**src/rtl/galois_lfsr_gen.sv**
```systemverilog
// Parametrised Galois LFSR with free-run stepping, seed load and counted bursts.
// Ports: clk, rst_n (async active-low), en, load, seed_in, start, step_cnt in;
// lfsr_out, bit_out, busy, done, lock_err out. Macro: LFSR_ZERO_GUARD_EN.
module galois_lfsr_gen #(
    parameter int                 WIDTH = 16,
    parameter logic [WIDTH-1:0]   POLY  = 16'hB400,
    parameter logic [WIDTH-1:0]   SEED  = 16'hACE1,
    parameter int                 CNT_W = 16
) (
    input  logic             clk,
    input  logic             rst_n,
    input  logic             en,
    input  logic             load,
    input  logic [WIDTH-1:0] seed_in,
    input  logic             start,
    input  logic [CNT_W-1:0] step_cnt,
    output logic [WIDTH-1:0] lfsr_out,
    output logic             bit_out,
    output logic             busy,
    output logic             done,
    output logic             lock_err
);

    typedef enum logic [1:0] {
        S_IDLE = 2'd0,
        S_RUN  = 2'd1,
        S_DONE = 2'd2
    } fsm_e;

    fsm_e             fsm_q, fsm_d;
    logic [WIDTH-1:0] state_q, state_d;
    logic [CNT_W-1:0] cnt_q, cnt_d;
    logic             do_step;

    localparam logic [CNT_W-1:0] CNT_ONE = {{(CNT_W-1){1'b0}}, 1'b1};

    function automatic logic [WIDTH-1:0] galois_step(input logic [WIDTH-1:0] s);
        return (s >> 1) ^ (s[0] ? POLY : '0);
    endfunction

`ifdef LFSR_ZERO_GUARD_EN
    logic lock_q, lock_d;
`endif

    always_comb begin
        fsm_d   = fsm_q;
        state_d = state_q;
        cnt_d   = cnt_q;
        do_step = 1'b0;
`ifdef LFSR_ZERO_GUARD_EN
        lock_d  = lock_q;
`endif
        if (load) begin
            // load aborts any burst silently
            state_d = seed_in;
            fsm_d   = S_IDLE;
            cnt_d   = '0;
        end else begin
            unique case (fsm_q)
                S_IDLE: begin
                    if (start) begin
                        cnt_d = step_cnt;
                        fsm_d = (step_cnt == '0) ? S_DONE : S_RUN;
                    end else if (en) begin
                        do_step = 1'b1;
                    end
                end
                S_RUN: begin
                    do_step = 1'b1;
                    cnt_d   = cnt_q - CNT_ONE;
                    if (cnt_q == CNT_ONE) begin
                        fsm_d = S_DONE;
                    end
                end
                S_DONE: begin
                    fsm_d = S_IDLE;
                end
                default: begin
                    fsm_d = S_IDLE;
                end
            endcase
            if (do_step) begin
                state_d = galois_step(state_q);
            end
`ifdef LFSR_ZERO_GUARD_EN
            // escape the all-zero lockup; in RUN this replaces the step
            if (state_q == '0) begin
                state_d = SEED;
                lock_d  = 1'b1;
            end
`endif
        end
    end

    always_ff @(posedge clk or negedge rst_n) begin
        if (!rst_n) begin
            fsm_q   <= S_IDLE;
            state_q <= SEED;
            cnt_q   <= '0;
        end else begin
            fsm_q   <= fsm_d;
            state_q <= state_d;
            cnt_q   <= cnt_d;
        end
    end

`ifdef LFSR_ZERO_GUARD_EN
    always_ff @(posedge clk or negedge rst_n) begin
        if (!rst_n) begin
            lock_q <= 1'b0;
        end else begin
            lock_q <= lock_d;
        end
    end
    assign lock_err = lock_q;
`else
    assign lock_err = 1'b0;
`endif

    assign lfsr_out = state_q;
    assign bit_out  = state_q[0];
    assign busy     = (fsm_q == S_RUN);
    assign done     = (fsm_q == S_DONE);

endmodule
```
**config.mk**
```make
export PLATFORM = asap7
export DESIGN_NAME = galois_lfsr_gen
export DESIGN_NICKNAME = d
export VERILOG_FILES = /design/src/rtl/galois_lfsr_gen.sv
export SDC_FILE = /design/constraint.sdc
export NUM_CORES = 1
export LEC_CHECK = 0
export BUFFER_PORTS_ARGS = -buffer_cell BUFx4_ASAP7_75t_R
export CAP_MARGIN = 10
export CORE_ASPECT_RATIO = 1.4
export CORE_MARGIN = 1
export CORE_UTILIZATION = 40
export CORNER = BC
export DETAILED_ROUTE_END_ITERATION = 8
export GPL_TIMING_DRIVEN = 0
export PLACE_DENSITY = 0.66
export SLEW_MARGIN = 20
export SYNTH_ARGS = -nofsm -noshare
export SYNTH_HDL_FRONTEND = slang
export SYNTH_SLANG_ARGS = --single-unit
```
**constraint.sdc**
```tcl
# times in ps, capacitances in fF
create_clock -name clk -period 230 [get_ports clk]
set_clock_uncertainty 5 [all_clocks]
set_input_delay 34.5 -clock clk [delete_from_list [all_inputs] [get_ports clk]]
set_output_delay 34.5 -clock clk [all_outputs]
set_load 1 [all_outputs]
```
==> results of run 1 <==
## path summary, 6_finish.rpt
path	slack [ps]	end
setup / recovery	10	busy
setup reg to reg	40	cnt_q[14]$_DFFE_PN0P_
max in group asynchronous	170	lfsr_out[0]$_DFFE_PN1P_
min in group clk	17	lfsr_out[13]$_DFFE_PN1P_
hold reg to reg	37	lfsr_out[5]$_DFFE_PN1P_
hold / removal	12	lfsr_out[4]$_DFFE_PN0P_
## sequential cells by signal (all words and copies together) (netlist names)
signal,count
fsm_q,2
lfsr_out,16
cnt_q,16
## cells by family after synthesis
family / Yosys count
AOI/OAI and AO/OA: 97
and+or+nand+nor: 77
buffers and inverters: 63
DFF: 34
xor gates and xnor gates: 3
other: 2
## area by class of cell
cell class              instances  share of cell area, %
plain buffers                  22                   4.40
clock buffers                   8                   2.20
inverters                      41                   3.87
multi-input cells             177                   41.9
flip-flops and latches         34                   27.4
well taps                      82                   5.08
tie cells                      35                   3.25
repair buffers                 55                   11.9
## critical path: cells and delay by family, from the launching register on
family | cells | cell delay [ps]
flops | 1 | 43
simple gates | 1 | 26
buf+inv | 5 | 68
## cell usage after synthesis
master       number  area (sq um)
INVx1            40          1.75
DFFASRHQNx1      34          12.9
OA21x2           34          3.47
NAND2x1          20          1.75
AND3x1           17          1.49
AOI21x1          14          1.63
AO22x1           11          1.44
BUFx2            10         0.729
AND2x2            9         0.787
AND4x1            8         0.816
AO32x1            8         0.933
AO21x1            7         0.612
BUFx3             7         0.612
OAI22x1           7          1.02
OR5x1             6         0.700
BUFx6f            5         0.729
NAND3x1           4         0.642
OAI21x1           4         0.467
OR3x1             4         0.350
OR4x1             4         0.408
AO221x1           3         0.437
OA211x2           3         0.350
XNOR2x2           3         0.481
AND5x1            2         0.233
AOI211x1          2         0.350
AND5x2            1         0.292
AO211x2           1         0.233
AO222x2           1         0.175
AO22x2            1         0.146
INVx3             1        0.0729
NOR2x2            1         0.146
NOR3x1            1         0.160
OA31x2            1         0.219
TIEHIx1           1        0.0437
TIELOx1           1        0.0437
## power groups by stage
| stage | Sequential (W) | Clock [W] | Combinational, W |
|---|---|---|---|
| after floorplan | 0.000262 | 0 | 0.000248 |
| after global placement | 0.000267 | 0 | 0.000339 |
| after detailed placement | 0.000268 | 0 | 0.000341 |
| after CTS | 0.000264 | 0.000188 | 0.000342 |
| after global routing | 0.000266 | 0.000196 | 0.000357 |
| final | 0.000264 | 0.000185 | 0.000341 |
## per-layer routing
metal / global-route usage (%) / vias up / part of all wire, %
M5: 2.98 / 0 / 3.8
M6: 0 / 0 / 0
M3: 17.5 / 153 / 54
M4: 2.25 / 30 / 7.8
M2: 16.5 / 1612 / 34
M7: 0 / - / 0
M1: - / 1142 / -
## repair_timing
action / in CTS / in global routing
setup buffers: 0 / 0
endpoints found under the setup margin: 0 / 0
endpoints found under the hold margin: 0 / 1
hold buffers: 0 / 1
## metrics by stage
stage	cells	setup WS (ps)	power, W
finish	454	10.5	0.000790
global route	454	4.10	0.000819
CTS	453	10.1	0.000794
detailed placement	445	41.5	0.000609
global placement	445	42.7	0.000607
floorplan	309	56.9	0.000510
==> flow_summary.rst, run 1 <==
.. list-table::
   :header-rows: 1

   * - Metric
     - Value
   * - Largest voltage drop on the vdd net
     - 4270 uV
   * - Timing-limited maximum frequency
     - 4550 MHz
   * - Setup_tns
     - 0 ps
   * - Adder-cell share of the synthesized area
     - 0%
   * - Most frequent standard cell in the layout excluding fill and tap cells
     - BUFx4
   * - Worst slew margin
     - 76.5%
   * - Total length of routed M3 wires
     - 463 um
   * - Kind of critical path
     - flop to primary output
   * - Number of buffers created by CTS
     - 5
   * - Via-per-instance ratio
     - 6.47
   * - Utilization after layout
     - 52.8%
   * - Worst hold-check slack
     - 12.2 ps
   * - Overall die area
     - 134 sq um
   * - Reg power frac
     - 33.4%
   * - Nets
     - 408
   * - Worst EP arrival
     - 180 ps
   * - Complex-gate fraction of the synthesized area
     - 31.4%
   * - Fraction of the mapped netlist area in simple logic gates
     - 21.2%
   * - DRC violations left
     - 0
   * - Flip-flop and latch count after synthesis
     - 34
   * - Die Span X
     - 10.1 um
   * - Highest-count cells in the layout ignoring fill and taps
     - BUFx4 (59), INVx1 (40), OA21x2 (34), DFFASRHQNx1 (34), TIEHIx1 (34)
   * - Largest fanout on the critical path
     - 10
   * - Area added between synthesis and finish
     - 28.6%
   * - Clock network power share
     - 23.4%
   * - Cell leakage power
     - 23.2 nW
   * - Cell Rows
     - 41
   * - Pin count of the biggest net entering global routing
     - 35
   * - Clock tree from TritonCTS
     - done
   * - Transition time at the pin with the least slew margin
     - 75.2 ps
   * - Max Cap Violations
     - 0
   * - Endpoint type of the worst setup path
     - primary output
   * - Count of final max-slew check failures
     - 0
   * - Ordered cell list for the critical path
     - BUFx6f -> INVx3 -> BUFx6f -> NAND2x1 -> INVx1 -> BUFx4
   * - Depth of the CTS H-tree
     - 2
   * - Internal portion of total power
     - 0.000515 W
   * - Launch point of the worst reg-to-reg path
     - cnt_q[1]$_DFFE_PN0P_
   * - GRT Overall Usage
     - 8.08%
   * - Post-route ant nets
     - 0
   * - Wire length of the first global-routing pass
     - 1380 um
   * - Number of global-route vias before repair
     - 2826
   * - Post-Synthesis Cell Area
     - 36.6 sq um
   * - Sw Ratio
     - 34.8%
   * - M2 wire length
     - 297 um
   * - DIE HEIGHT
     - 13.3 um
   * - Root buffer selected by CTS
     - BUFx4
   * - Fin crit share
     - 95.5%
   * - Total area of multi-input combinational cells
     - 19.7 sq um
   * - Kind of launch point of the worst setup path
     - flop
   * - Initial core utilization
     - 41.1%
   * - Slowest stage delay, CP
     - 43 ps
   * - RSZ-0062 raised after global routing
     - false
   * - First element of the critical path
     - fsm_q[0]$_DFFE_PN0P_
   * - Reported net switching power
     - 0.000275 W
   * - Clock transition at the registers of the reported paths
     - 15 ps
   * - Count of warnings emitted by yosys
     - 1
   * - Filler Cells Inserted
     - 532
   * - Area used by sequential logic in the layout
     - 12.9 sq um
   * - Clock latency of the later-clocked register in the worst-skew pair
     - 41 ps
   * - I/O Buffers
     - 54
   * - Mean routed wirelength per cell
     - 1.90 um
   * - Xor-xnor portion of the synthesized cell area
     - 1.31%
   * - Number of gates resized after CTS
     - 0
   * - Num Clock Sinks
     - 34
   * - Final antenna diode count
     - 0
   * - Mean cell area of the mapped netlist
     - 0.133 sq um
   * - Fraction of final layout cells sized beyond drive strength 1
     - 37.9%
   * - Total gr overflow
     - 0
   * - Max stage delay cell, worst path
     - DFFASRHQNx1
   * - Via Count
     - 2937
   * - Power per cell area
     - 16800 nW/um^2
   * - Worst Reg-to-Reg Cells
     - 5
   * - Area after DPL
     - 46.0 sq um
   * - Initial drt markers
     - 49
   * - Total half-perimeter wirelength after legalization and detailed placement
     - 661 um
   * - Count of distinct cell types in the synthesized netlist
     - 35
   * - Core ar.
     - 89.1 sq um
   * - Final setup fails
     - 0
   * - Post-synthesis instance total
     - 276
   * - Routability-driven placement congestion ratio
     - 0.541
   * - Final Hold Vio Count
     - 0
   * - Comb power frac
     - 43.2%
   * - Final std cell area, no fill
     - 47.1 sq um
   * - Total Wirelength
     - 862 um
   * - Most Frequent Cell on Critical Path
     - BUFx6f
   * - Outcome
     - finished, final reports clean
   * - Required time of the critical path
     - 191 ps
   * - Detailed-routing iteration count for the pre-antenna-repair pass
     - 4
   * - M4 layer wire length in the routed design
     - 67 um
   * - Minimum clock period
     - 220 ps
   * - Worst hold path class
     - input pin to async pin
   * - Share of the yosys chip area belonging to registers
     - 35.2%
   * - Io pins
     - 57
   * - Largest family of logic cells by synthesized area
     - compound AO/OA/AOI/OAI gates
   * - Maximum count of clock buffers along a single path
     - 2
(Power assumes the default switching activity.)
==> run 2: changes to the inputs <==
--- a/config.mk
+++ b/config.mk
@@ -7,7 +7,7 @@
 export LEC_CHECK = 0
 export BUFFER_PORTS_ARGS = -buffer_cell BUFx4_ASAP7_75t_R
 export CAP_MARGIN = 10
-export CORE_ASPECT_RATIO = 1.4
+export CORE_ASPECT_RATIO = 1.2
 export CORE_MARGIN = 1
 export CORE_UTILIZATION = 40
 export CORNER = BC
==> run 2 against run 1 <==
Via count grew 1.2%. Hold slack lost 2.7 ps. Final area shrank 1.3%. Sequential power is essentially flat. Count of clock-buffer cells in the layout shrank 1. Setup slack gained 1.3 ps. Combinational power is essentially flat. Maximum frequency grew 0.61%. Core utilization shrank 0.78 points. Clock power shrank 35%. Non-clock buffer count is the same.
==> flow_summary.rst, run 2 (same netlist as run 1, synthesis figures left out) <==
.. list-table::
   :header-rows: 1

   * - Metric
     - Value
   * - Outcome
     - finished, final reports clean
   * - I/O Buffers
     - 54 (unchanged)
   * - Clock network power share
     - 16.6% (-6.8 points)
   * - Initial core utilization
     - 41.0% (-0.060 points)
   * - Fraction of final layout cells sized beyond drive strength 1
     - 37.9% (unchanged)
   * - Minimum clock period
     - 218 ps (-1.32 ps)
   * - M4 Track Usage GR
     - 2.13% (-0.12 points)
   * - Max Cap Violations
     - 0 (unchanged)
   * - Total gr overflow
     - 0 (unchanged)
   * - Via Count
     - 2971 (+1.2%)
   * - Crit path to
     - busy
   * - Count of final max-slew check failures
     - 0 (unchanged)
   * - Internal portion of total power
     - 0.000446 W (-13%)
   * - Launch point of the worst reg-to-reg path
     - cnt_q[1]$_DFFE_PN0P_
   * - Number of global-route vias before repair
     - 2875 (+1.7%)
   * - Maximum count of clock buffers along a single path
     - 2 (unchanged)
   * - Final antenna diode count
     - 0 (unchanged)
   * - Transition time at the pin with the least slew margin
     - 72.4 ps (-2.79 ps)
   * - Via-per-instance ratio
     - 6.63 (+2.5%)
   * - Sw Ratio
     - 38.2% (+3.5 points)
   * - Worst Reg-to-Reg Cells
     - 5 (unchanged)
   * - Final std cell area, no fill
     - 46.4 sq um (-1.3%)
   * - Setup_tns
     - 0 ps (unchanged)
   * - Worst hold-check slack
     - 9.52 ps (-2.72 ps)
   * - Total Wirelength
     - 847 um (-1.7%)
   * - Clock transition at the registers of the reported paths
     - 24 ps (+9 ps)
   * - Endpoint type of the worst setup path
     - primary output
   * - Reported net switching power
     - 0.000276 W (+0.63%)
   * - Timing-limited maximum frequency
     - 4580 MHz (+0.61%)
   * - Die Span X
     - 10.7 um (+6.4%)
   * - Reg power frac
     - 36.3% (+2.9 points)
   * - M2 track demand over resource
     - 18.2% (+1.6 points)
   * - Post-route ant nets
     - 0 (unchanged)
   * - Depth of the CTS H-tree
     - 2 (unchanged)
   * - Kind of critical path
     - flop to primary output
   * - Power per cell area
     - 15600 nW/um^2 (-7.2%)
   * - Kind of launch point of the worst setup path
     - flop
   * - GRT Overall Usage
     - 8.12% (+0.038 points)
   * - DIE HEIGHT
     - 12.5 um (-6.3%)
   * - DRC violations left
     - 0 (unchanged)
   * - Detailed-routing iteration count for the pre-antenna-repair pass
     - 3 (-1)
   * - Overall die area
     - 134 sq um (-0.28%)
   * - Largest voltage drop on the vdd net
     - 3450 uV (-19%)
   * - Root buffer selected by CTS
     - BUFx2
   * - Highest-count cells in the layout ignoring fill and taps
     - BUFx4 (54), INVx1 (40), OA21x2 (34), DFFASRHQNx1 (34), TIEHIx1 (34)
   * - RSZ-0062 raised after global routing
     - false
   * - Worst hold path class
     - input pin to async pin
   * - Clock tree from TritonCTS
     - done
   * - Worst slew margin
     - 77.4% (+0.87 points)
   * - Area added between synthesis and finish
     - 26.8%
   * - Cell leakage power
     - 22.7 nW (-2.1%)
   * - Utilization after layout
     - 52.1% (-0.78 points)
   * - Initial drt markers
     - 82 (+67%)
   * - Routing layer with the top usage in global route
     - M2
   * - Worst reg2reg endpoint
     - cnt_q[14]$_DFFE_PN0P_
   * - Mean routed wirelength per cell
     - 1.89 um (-0.42%)
   * - Total half-perimeter wirelength after legalization and detailed placement
     - 646 um (-2.3%)
   * - Fin crit share
     - 94.9% (-0.58 points)
   * - Cell Rows
     - 38 (-7.3%)
   * - Num Clock Sinks
     - 34 (unchanged)
   * - Final setup fails
     - 0 (unchanged)
   * - Worst EP arrival
     - 179 ps (about the same)
   * - First element of the critical path
     - fsm_q[0]$_DFFE_PN0P_
   * - Comb power frac
     - 47.1% (+3.9 points)
   * - Most frequent standard cell in the layout excluding fill and tap cells
     - BUFx4
   * - Wire length of the first global-routing pass
     - 1380 um (+0.29%)
   * - Routability-driven placement congestion ratio
     - 0.514 (-4.9%)
   * - Io pins
     - 57 (unchanged)
   * - Number of buffers created by CTS
     - 5 (unchanged)
   * - Final Hold Vio Count
     - 0 (unchanged)
   * - Required time of the critical path
     - 191 ps (about the same)
   * - M3 capacity usage during global routing
     - 17.1% (-0.43 points)
   * - Area after DPL
     - 45.8 sq um (-0.38%)
   * - Total Power
     - 0.000723 W (-8.5%)
   * - Clock latency of the later-clocked register in the worst-skew pair
     - 38 ps (-3 ps)
   * - Pin count of the biggest net entering global routing
     - 35 (unchanged)
   * - Post-CTS setup buffers
     - 0 (unchanged)
   * - Core ar.
     - 89.2 sq um (+0.15%)
   * - Largest fanout on the critical path
     - 10 (unchanged)
   * - Slack of the worst reg-to-reg path
     - 40 ps (about the same)
   * - Nets
     - 408 (unchanged)
[run 2: cell count changes in the layout (fill, tap and decap cells not counted)]
cell,previous run,this run
BUFx2,11,18
BUFx4,59,54
BUFx8,3,0
INVx3,1,2
[run 2: final cells by class]
cell class | count | area (sq um)
Timing Repair Buffer | 55 | 5.58
Fill cell | 514 | 42.8
Tap cell | 76 | 2.22
Multi-Input combinational cell | 177 | 19.7
Clock inverter | 1 | 0.0729
Clock buffer | 7 | 0.510
Tie cell | 35 | 1.53
Buffer | 22 | 2.07
Inverter | 41 | 1.82
Sequential cell | 34 | 12.9
[run 2: per-stage QoR]
stage | cells | worst slack [ps]
floorplan | 309 | 56.9
global placement | 439 | 42.6
detailed placement | 439 | 42.0
CTS | 448 | 11.1
global route | 448 | 3.46
finish | 448 | 11.8
[run 2: layer usage]
layer	up-vias	wire length, um
M3	162	436
M5	0	25
M6	0	0
M7	-	0
M1	1142	-
M2	1638	307
M4	29	78
[run 2: what timing repair did]
item | in CTS | in global routing
hold endpoints to repair | 1 | 0
resized for setup | 0 | 0
hold buffers | 1 | 0
[run 2: how the worst min path moves through the flow]
stage	endpoint	slack, ps
floorplan	lfsr_out[0]$_DFFE_PN1P_	4
global placement	lfsr_out[15]$_DFFE_PN1P_	37
detailed placement	lfsr_out[15]$_DFFE_PN1P_	37
CTS	lfsr_out[4]$_DFFE_PN0P_	12
global route	lfsr_out[4]$_DFFE_PN0P_	8
finish	lfsr_out[4]$_DFFE_PN0P_	10
[run 2: power by group through the flow]
stage / combinational [W] / clock (W) / sequential, W
6_report: 0.000340 / 0.000120 / 0.000263
5_1_grt: 0.000356 / 0.000130 / 0.000266
4_1_cts: 0.000341 / 0.000122 / 0.000263
3_5_place_dp: 0.000339 / 0 / 0.000268
3_3_place_gp: 0.000338 / 0 / 0.000268
2_1_floorplan: 0.000248 / 0 / 0.000262
[run 2: critical path, stage by stage, from the launching register on]
cell	delay [ps]
DFFASRHQNx1	45
BUFx6f	18
INVx3	6
BUFx6f	15
NAND2x1	26
INVx1	9
BUFx4	19
==> run 3: changes to the inputs <==
--- a/config.mk
+++ b/config.mk
@@ -9,11 +9,11 @@
 export CAP_MARGIN = 10
 export CORE_ASPECT_RATIO = 1.2
 export CORE_MARGIN = 1
-export CORE_UTILIZATION = 40
+export CORE_UTILIZATION = 25
 export CORNER = BC
 export DETAILED_ROUTE_END_ITERATION = 8
 export GPL_TIMING_DRIVEN = 0
-export PLACE_DENSITY = 0.66
+export PLACE_DENSITY = 0.48
 export SLEW_MARGIN = 20
 export SYNTH_ARGS = -nofsm -noshare
 export SYNTH_HDL_FRONTEND = slang
==> run 3 against run 2 <==
Sequential share of layout area fell by 0.58 points. Hold slack improved by 1.6 ps. Flip-flop and latch count did not move. Critical endpoint unchanged. Die area rose by 49%. Final area rose by 2.1%. Critical path depth did not move.
==> flow_summary.rst, run 3 (same netlist as run 1, synthesis figures left out) <==
.. list-table::
   :header-rows: 1

   * - Metric
     - Value
   * - Outcome
     - finished, final reports clean
   * - Detailed-routing iteration count for the pre-antenna-repair pass
     - 2 (-1)
   * - Via Count
     - 2995 (+0.81%)
   * - Die Span X
     - 13.0 um (+22%)
   * - Core ar.
     - 143 sq um (+60%)
   * - Cell family with the largest share of critical-path delay
     - buffers and inverters
   * - Max Cap Violations
     - 0 (unchanged)
   * - Non-filler instance count after layout
     - 468 (+4.5%)
   * - Final Hold Vio Count
     - 0 (unchanged)
   * - Overall die area
     - 199 sq um (+49%)
   * - GRT Overall Usage
     - 5.91% (-2.2 points)
   * - Total area of multi-input combinational cells
     - 19.7 sq um (unchanged)
   * - Most Frequent Cell on Critical Path
     - BUFx6f
   * - Count of hold buffers inserted by post-cts repair
     - 0 (-1)
   * - Crit path buf inv count
     - 5 (unchanged)
   * - Timing-limited maximum frequency
     - 4540 MHz (-1.0%)
   * - Depth of the CTS H-tree
     - 2 (unchanged)
   * - Num Clock Sinks
     - 34 (unchanged)
   * - Total Wirelength
     - 948 um (+12%)
   * - Final antenna diode count
     - 0 (unchanged)
   * - Minimum setup slack after placement
     - 40.6 ps (-1.40 ps)
   * - Power per cell area
     - 16600 nW/um^2 (+6.9%)
   * - Wire length of the first global-routing pass
     - 1470 um (+5.9%)
   * - Routing layer with the top usage in global route
     - M2
   * - Kind of launch point of the worst setup path
     - flop
   * - Nets
     - 408 (unchanged)
   * - Largest fanout on the critical path
     - 10 (unchanged)
   * - Slowest stage delay, CP
     - 43 ps (-2 ps)
   * - M3 capacity usage during global routing
     - 12.3% (-4.8 points)
   * - Endpoint type of the worst setup path
     - primary output
   * - Worst hold path class
     - input pin to async pin
   * - RSZ-0062 raised after global routing
     - false
   * - Mean routed wirelength per cell
     - 2.03 um (+7.1%)
   * - Fin crit share
     - 95.9% (+0.97 points)
   * - Clock tree from TritonCTS
     - done
   * - Root buffer selected by CTS
     - BUFx4
   * - Most frequent standard cell in the layout excluding fill and tap cells
     - BUFx4
   * - Number of buffers created by CTS
     - 5 (unchanged)
   * - Cell count after placement
     - 459 (+4.6%)
   * - Fraction of final layout cells sized beyond drive strength 1
     - 37.9% (unchanged)
   * - Filler Cells Inserted
     - 736 (+43%)
   * - Cell leakage power
     - 23.2 nW (+2.0%)
   * - Total half-perimeter wirelength after legalization and detailed placement
     - 718 um (+11%)
   * - Final worst setup slack
     - 9.54 ps (-2.24 ps)
   * - Final setup fails
     - 0 (unchanged)
   * - Total gr overflow
     - 0 (unchanged)
   * - M2 track demand over resource
     - 12.9% (-5.3 points)
   * - Area added between synthesis and finish
     - 29.6%
   * - Cell Rows
     - 48 (+26%)
   * - M4 Track Usage GR
     - 1.96% (-0.17 points)
   * - Minimum clock period
     - 220 ps (+2.24 ps)
   * - Highest-count cells in the layout ignoring fill and taps
     - BUFx4 (59), INVx1 (40), OA21x2 (34), DFFASRHQNx1 (34), TIEHIx1 (34)
   * - Routability-driven placement congestion ratio
     - 0.544 (+5.8%)
   * - I/O Buffers
     - 54 (unchanged)
   * - DRC violations left
     - 0 (unchanged)
   * - Setup_tns
     - 0 ps (unchanged)
   * - Via-per-instance ratio
     - 6.40 (-3.5%)
   * - Number of gates resized after CTS
     - 0 (unchanged)
   * - Final std cell area, no fill
     - 47.4 sq um (+2.1%)
   * - Post-route ant nets
     - 0 (unchanged)
   * - Area used by sequential logic in the layout
     - 12.9 sq um (unchanged)
   * - Transition time at the pin with the least slew margin
     - 78.6 ps (+6.19 ps)
   * - Clock transition at the registers of the reported paths
     - 16 ps (-8 ps)
   * - Clock latency of the later-clocked register in the worst-skew pair
     - 42 ps (+4 ps)
   * - Required time of the critical path
     - 191 ps (about the same)
   * - Ordered cell list for the critical path
     - BUFx6f -> INVx3 -> BUFx6f -> NAND2x1 -> INVx1 -> BUFx4
   * - Pin count of the biggest net entering global routing
     - 35 (unchanged)
   * - Io pins
     - 57 (unchanged)
   * - Number of global-route vias before repair
     - 2868 (-0.24%)
   * - Count of final max-slew check failures
     - 0 (unchanged)
   * - Worst slew margin
     - 75.4% (-1.9 points)
   * - Max stage delay cell, worst path
     - DFFASRHQNx1
   * - Kind of critical path
     - flop to primary output
   * - Post-CTS setup buffers
     - 0 (unchanged)
   * - DIE HEIGHT
     - 15.3 um (+22%)
   * - Largest voltage drop on the vdd net
     - 5330 uV (+55%)
   * - Initial core utilization
     - 25.6% (-15 points)
   * - Initial drt markers
     - 50 (-39%)
   * - Worst EP arrival
     - 181 ps (+2 ps)
   * - Maximum count of clock buffers along a single path
     - 2 (unchanged)
   * - Area after DPL
     - 46.4 sq um (+1.3%)
[run 3: stage by stage]
step | total power, W | util [%] | hold WS, ps
floorplan | 0.000510 | - | 3.71
finish | 0.000789 | 33.2 | 11.1
global placement | 0.000610 | 32.5 | 36.7
detailed placement | 0.000610 | 32.5 | 37.0
CTS | 0.000795 | 33.2 | 0.192
global route | 0.000820 | 33.2 | 9.00
[run 3: power by group]
group	switching, W	total (W)	internal, W
registers	0.0000424	0.000263	0.000220
logic	0.000157	0.000342	0.000184
clock network	0.0000785	0.000185	0.000106
total	0.000278	0.000789	0.000511
[run 3: worst paths after layout]
| check | start | end | slack (ps) | cells after the start |
|---|---|---|---|---|
| max | fsm_q[0]$_DFFE_PN0P_ | busy | 10 | 6 |
| min | rst_n | lfsr_out[4]$_DFFE_PN0P_ | 11 | 2 |
| max reg2reg | cnt_q[2]$_DFFE_PN0P_ | cnt_q[14]$_DFFE_PN0P_ | 42 | 5 |
| min reg2reg | lfsr_out[9]$_DFFE_PN0P_ | lfsr_out[9]$_DFFE_PN0P_ | 37 | 1 |
| max in group asynchronous | rst_n | lfsr_out[13]$_DFFE_PN1P_ | 168 | 2 |
| min in group clk | step_cnt[0] | cnt_q[0]$_DFFE_PN0P_ | 16 | 3 |
[run 3: cell type report]
class	count	area share, %
tie	35	3.23
inverter	41	3.84
buffer	22	4.37
timing repair buffer	55	11.8
multi-input combinational	177	41.6
sequential	34	27.2
tap	96	5.90
clock buffer	8	2.09
[run 3: metal layers]
metal | vias up | routed length, um | part of all wire (%)
M3 | 158 | 474 | 50
M6 | 0 | 0 | 0
M2 | 1671 | 367 | 39
M5 | 0 | 27 | 2.8
M1 | 1142 | - | -
M4 | 24 | 78 | 8.2
M7 | - | 0 | 0
